## src/rtl/fetch_sequencer.sv

```systemverilog
// nic8 fetch sequencer: PC, IR and FETCH/EXEC/HALT phase control.
// Feeds the control decoder and drives the program ROM address.
module fetch_sequencer #(
  parameter logic [7:0] RESET_PC  = 8'h00,
  parameter logic [2:0] HALT_DEST = 3'd7
) (
  input  logic       clk,
  input  logic       resetBar,
  input  logic [7:0] dataBus,
  input  logic       doJumpBar,
  input  logic       loadBarIR,
  input  logic       run,
  input  logic       step,
  output logic [7:0] romAddr,
  output logic [7:0] ir,
  output logic       decodeEnable,
  output logic       immFetch,
  output logic       halted
);

  typedef enum logic [1:0] {
    FETCH = 2'd0,
    EXEC  = 2'd1,
    HALT  = 2'd2
  } state_t;

  state_t     state;
  state_t     stateNext;
  logic [7:0] pc;
  logic [7:0] pcNext;
  logic [7:0] irQ;
  logic [7:0] irNext;
  logic       adv;
  logic       busHalt;

  assign adv     = run | step;
  assign busHalt = (dataBus[6:4] == HALT_DEST);

  assign romAddr      = pc;
  assign ir           = irQ;
  assign decodeEnable = (state == EXEC);
  assign immFetch     = (state == EXEC) && (irQ[2:0] == 3'b000);
  assign halted       = (state == HALT);

  always_ff @(posedge clk or negedge resetBar) begin
    if (!resetBar) begin
      state <= FETCH;
      pc    <= RESET_PC;
      irQ   <= 8'h00;
    end else begin
      state <= stateNext;
      pc    <= pcNext;
      irQ   <= irNext;
    end
  end

  always_comb begin
    stateNext = state;
    pcNext    = pc;
    irNext    = irQ;
    unique case (state)
      FETCH: begin
        if (adv) begin
          irNext    = dataBus;
          pcNext    = pc + 8'd1;
          stateNext = busHalt ? HALT : EXEC;
        end
      end
      EXEC: begin
        if (adv) begin
          // a jump wins over consuming an immediate byte
          if (!doJumpBar)
            pcNext = dataBus;
          else if (immFetch)
            pcNext = pc + 8'd1;
          if (!loadBarIR) begin
            irNext    = dataBus;
            stateNext = busHalt ? HALT : EXEC;
          end else begin
            stateNext = FETCH;
          end
        end
      end
      HALT: begin
        stateNext = HALT;
      end
      default: begin
        stateNext = FETCH;
      end
    endcase
  end

endmodule

```

## config.mk

```make
export PLATFORM = ihp-sg13g2
export DESIGN_NAME = fetch_sequencer
export DESIGN_NICKNAME = d
export VERILOG_FILES = /design/src/rtl/fetch_sequencer.sv
export SDC_FILE = /design/constraint.sdc
export NUM_CORES = 1
export LEC_CHECK = 0
export ABC_CLOCK_PERIOD_IN_PS = 1000
export BUFFER_PORTS_ARGS = -buffer_cell sg13g2_buf_1
export CORE_AREA = 20 20 91 94
export CTS_CLUSTER_SIZE = 7
export DETAILED_ROUTE_END_ITERATION = 7
export DIE_AREA = 0 0 111 114
export SKIP_LAST_GASP = 1
export SLEW_MARGIN = 20
export SYNTH_ARGS = -nofsm -noshare
export SYNTH_HDL_FRONTEND = slang
export SYNTH_SLANG_ARGS = --single-unit
export TNS_END_PERCENT = 1
```

## constraint.sdc

```tcl
create_clock -name clk -period 1 [get_ports clk]
set_clock_uncertainty 0.05 [all_clocks]
set_input_delay 0.15 -clock clk [delete_from_list [all_inputs] [get_ports clk]]
set_output_delay 0.15 -clock clk [all_outputs]
set_load 0.005 [all_outputs]
```

==> summary.md <==
| Metric | Value |
|---|---|
| Worst setup SP type | flop |
| R2R cell count | 6 |
| Main combinational cell family by area after synthesis | compound AO/OA/AOI/OAI gates |
| Core ar. | roughly 4800 sq um |
| Hold violation count in the final report | 0 |
| Dpl cells | 146 |
| IO buf count | 32 |
| GP Congestion | around 0.53 |
| Avg Cell Area, Syn | about 18 sq um |
| Initial antenna violation count | 0 |
| R2R Path End | romAddr[2] |
| Clock Root Buffer | buf_4 |
| Simple-gate share of the synthesized area | around 15% |
| Max-Cap Viols | 0 |
| DIE AREA | approximately 13000 sq um |
| CTS clk-pin slew, worst paths | approximately 0.040 ns |
| Reg-to-Reg Start | ir[1] |
| Ant. Diodes | 0 |
| All-Layer GR Usage | 4.64% |
| Placement row count | 18 |
| Post-route insts no fill | between 150 and 200 |
| Finished Cell Area | approximately 2200 sq um |
| Distinct cell type count after synthesis | 25 |
| Setup crit end kind | flop |
| Worst hold start | dataBus[1] |
| Worst setup margin | -0.0326 ns |
| Hold Crit Class | input pin to flop |
| Via count | 879 |
| Final setup violation count | 7 |
| P&R area growth vs syn | 25.5% |
| Pwr dens | ~1300 nW/um^2 |
| Critical path buffer and inverter count | 1 |
| Max Slew Vio Count | 0 |
| Cell family with most CP delay | compound AO/OA/AOI/OAI gates |
| Max Clk Rate | between 0.9 and 1 GHz |
| Synth Flop Type | dfrbpq_1 |
| Hold path depth | 2 |
| Worst reg-to-reg setup slack | -0.03 ns |
| Die W | ~110 um |
| Crit-path max FO | 7 |
| Failing checks | negative setup slack |
| CTS resizes | 0 |
| Starting density of the core | between 30% and 40% |
| Multiplexer area fraction after synthesis | between 8 and 9% |
| Die Height | roughly 110 um |
| Residual DRC | 0 |
| Final antenna-violating net count | 0 |
| Slowest cell delay on critical path | 0.18 ns |
| Critical Path RT | ~1.0 ns |
| First-pass GRT wire length | ~6000 um |
| Fillers | just over 300 |
| Post-Syn Area | around 1700 sq um |
| Largest net degree at the start of global routing | 9 |
| Most frequent CP cell | a221oi_1 |
| Share of cells above drive strength 1 | 9.74% |
| Run status | finished with violations |
| Post-synthesis sequential area ratio | 51.5% |
| Most frequent cells in the layout | 48 x buf_1, 18 x dfrbpq_1, 13 x o21ai_1 |
| Gr ovfl total | 0 |
| Number of global-route vias before repair | 940 |
| Peak VDD IR | between 0.01 and 0.015 V |
| CP Cell Sequence | or3_1 > a221oi_1 > buf_4 > nand3_1 > o21ai_1 > a221oi_1 |
| CP max-delay cell | dfrbpq_1 |
| Total CTS buffers | 5 |
| DP Wirelength | about 3000 um |
| Placed Area | between 2000 and 2500 sq um |
| Via-to-Cell Ratio | 5.71 |
| Drt total wl | about 3700 um |
| Fin nets | about 170 |
| Most common cell after layout, fill and taps aside | buf_1 |
| DRT iter0 DRCs | 66 |
| Compound-Gate Fraction of Synth Area | 16.1% |
| Minimum clock period | 1.03 ns |
| Clock Latency Late Sink | about 0.19 ns |
| Routed length per instance | about 24 um |
| Setup_tns | -0.112 ns |
| CTS tree | built |
| RSZ-0062 raised after global routing | true |
| I/O Pins | 33 |
| Critical path class | flop to flop |
| Max_slew headroom | 92.7% |
| Pre-antenna DRT Iters | 4 |
| Clk buf depth | 2 |
| Leak | about 170 nW |
| Synthesized net count | between 100 and 150 |
| Critical Path AT | around 1.0 ns |
| Max-fanout violation count | 0 |
| Final core occ | approximately 45% |
| Place WS | -0.0366 ns |
| Fin crit share | 103% |
| Worst-Margin Slew | between 0.15 and 0.2 ns |
| WHS Endpoint | ir[1] |
| N_taps | 0 |
| Flop and latch count out of synthesis | 18 |
| Clock H-tree levels | 2 |
| CTS sink cnt | 18 |
| Post-synthesis xor/xnor area fraction | 0% |
| Synth warn | 1 |
| Gate Count Post-Synth | 96 |
[stage by stage]
stage / power, W / hold slack [ns]
after global routing: 0.00289 / 0.120
after global placement: 0.00232 / 0.245
after CTS: 0.00273 / 0.119
after detailed placement: 0.00236 / 0.244
after floorplan: 0.00197 / 0.197
final: 0.00270 / 0.128
[cells by family after synthesis]
| group | after synthesis |
|---|---|
| and+or+nand+nor | 28 |
| AOI/OAI and AO/OA | 27 |
| DFF | 18 |
| buffers and inverters | 15 |
| muxes | 8 |
[worst max-delay path by stage]
stage | from | end | slack (ns) | cells past startpoint
floorplan | romAddr[2] | romAddr[6] | 0.01 | 6
global placement | ir[2] | romAddr[6] | -0.005 | 6
detailed placement | ir[1] | romAddr[2] | -0.04 | 6
CTS | ir[1] | romAddr[2] | -0.05 | 6
global route | ir[2] | romAddr[2] | -0.16 | 6
finish | ir[1] | romAddr[2] | -0.03 | 6
[registers in the layout, indices dropped and copies added (netlist names)]
register and count:
ir 8, romAddr 8, state 2
[repair_timing]
action / in CTS / in global routing
setup endpoints to repair: 6 / 14
setup buffers: 1 / 0
hold buffers: 0 / 0
[worst register-to-register path, delay by kind of cell, from the launching register on]
| family | cells | stage delay [ns] |
|---|---|---|
| compound gates | 3 | 0.28 |
| buf+inv | 1 | 0.15 |
| flops | 1 | 0.18 |
| simple gates | 2 | 0.25 |
[metal layers]
layer   wire [um]  vias up  global-route usage, %
Metal4        101        0                      0
Metal5          0        -                      0
Metal1          -      471                      -
Metal2       2000      387                   12.3
Metal3       1630       21                   7.04
[report_power, final]
group | switching (W) | total (W) | internal (W)
combinational | 0.000443 | 0.000880 | 0.000437
clock | 0.000168 | 0.000357 | 0.000189
sequential | 0.000108 | 0.00146 | 0.00136
[cell usage after synthesis, types with 2 or more instances]
library cell	number	area share (%)
a21o_1	2	1.5
a21oi_1	5	2.6
a221oi_1	3	2.5
a22oi_1	4	2.5
and2_1	3	1.6
buf_8	3	4.1
dfrbpq_1	18	51
inv_1	10	3.2
mux2_1	8	8.5
nand2_1	4	1.7
nand2b_1	2	1.1
nand3_1	5	2.6
nor2_1	5	2.1
o21ai_1	13	6.9
[layout make-up]
| cell class | count | area (sq um) | area share, % |
|---|---|---|---|
| timing repair buffer | 56 | 446 | 20.8 |
| clock buffer | 5 | 72.6 | 3.38 |
| sequential | 18 | 882 | 41.0 |
| clock inverter | 2 | 10.9 | 0.506 |
| inverter | 10 | 54.4 | 2.53 |
| multi-input combinational | 63 | 684 | 31.8 |
No activity file was read; power rests on OpenSTA's default activity.
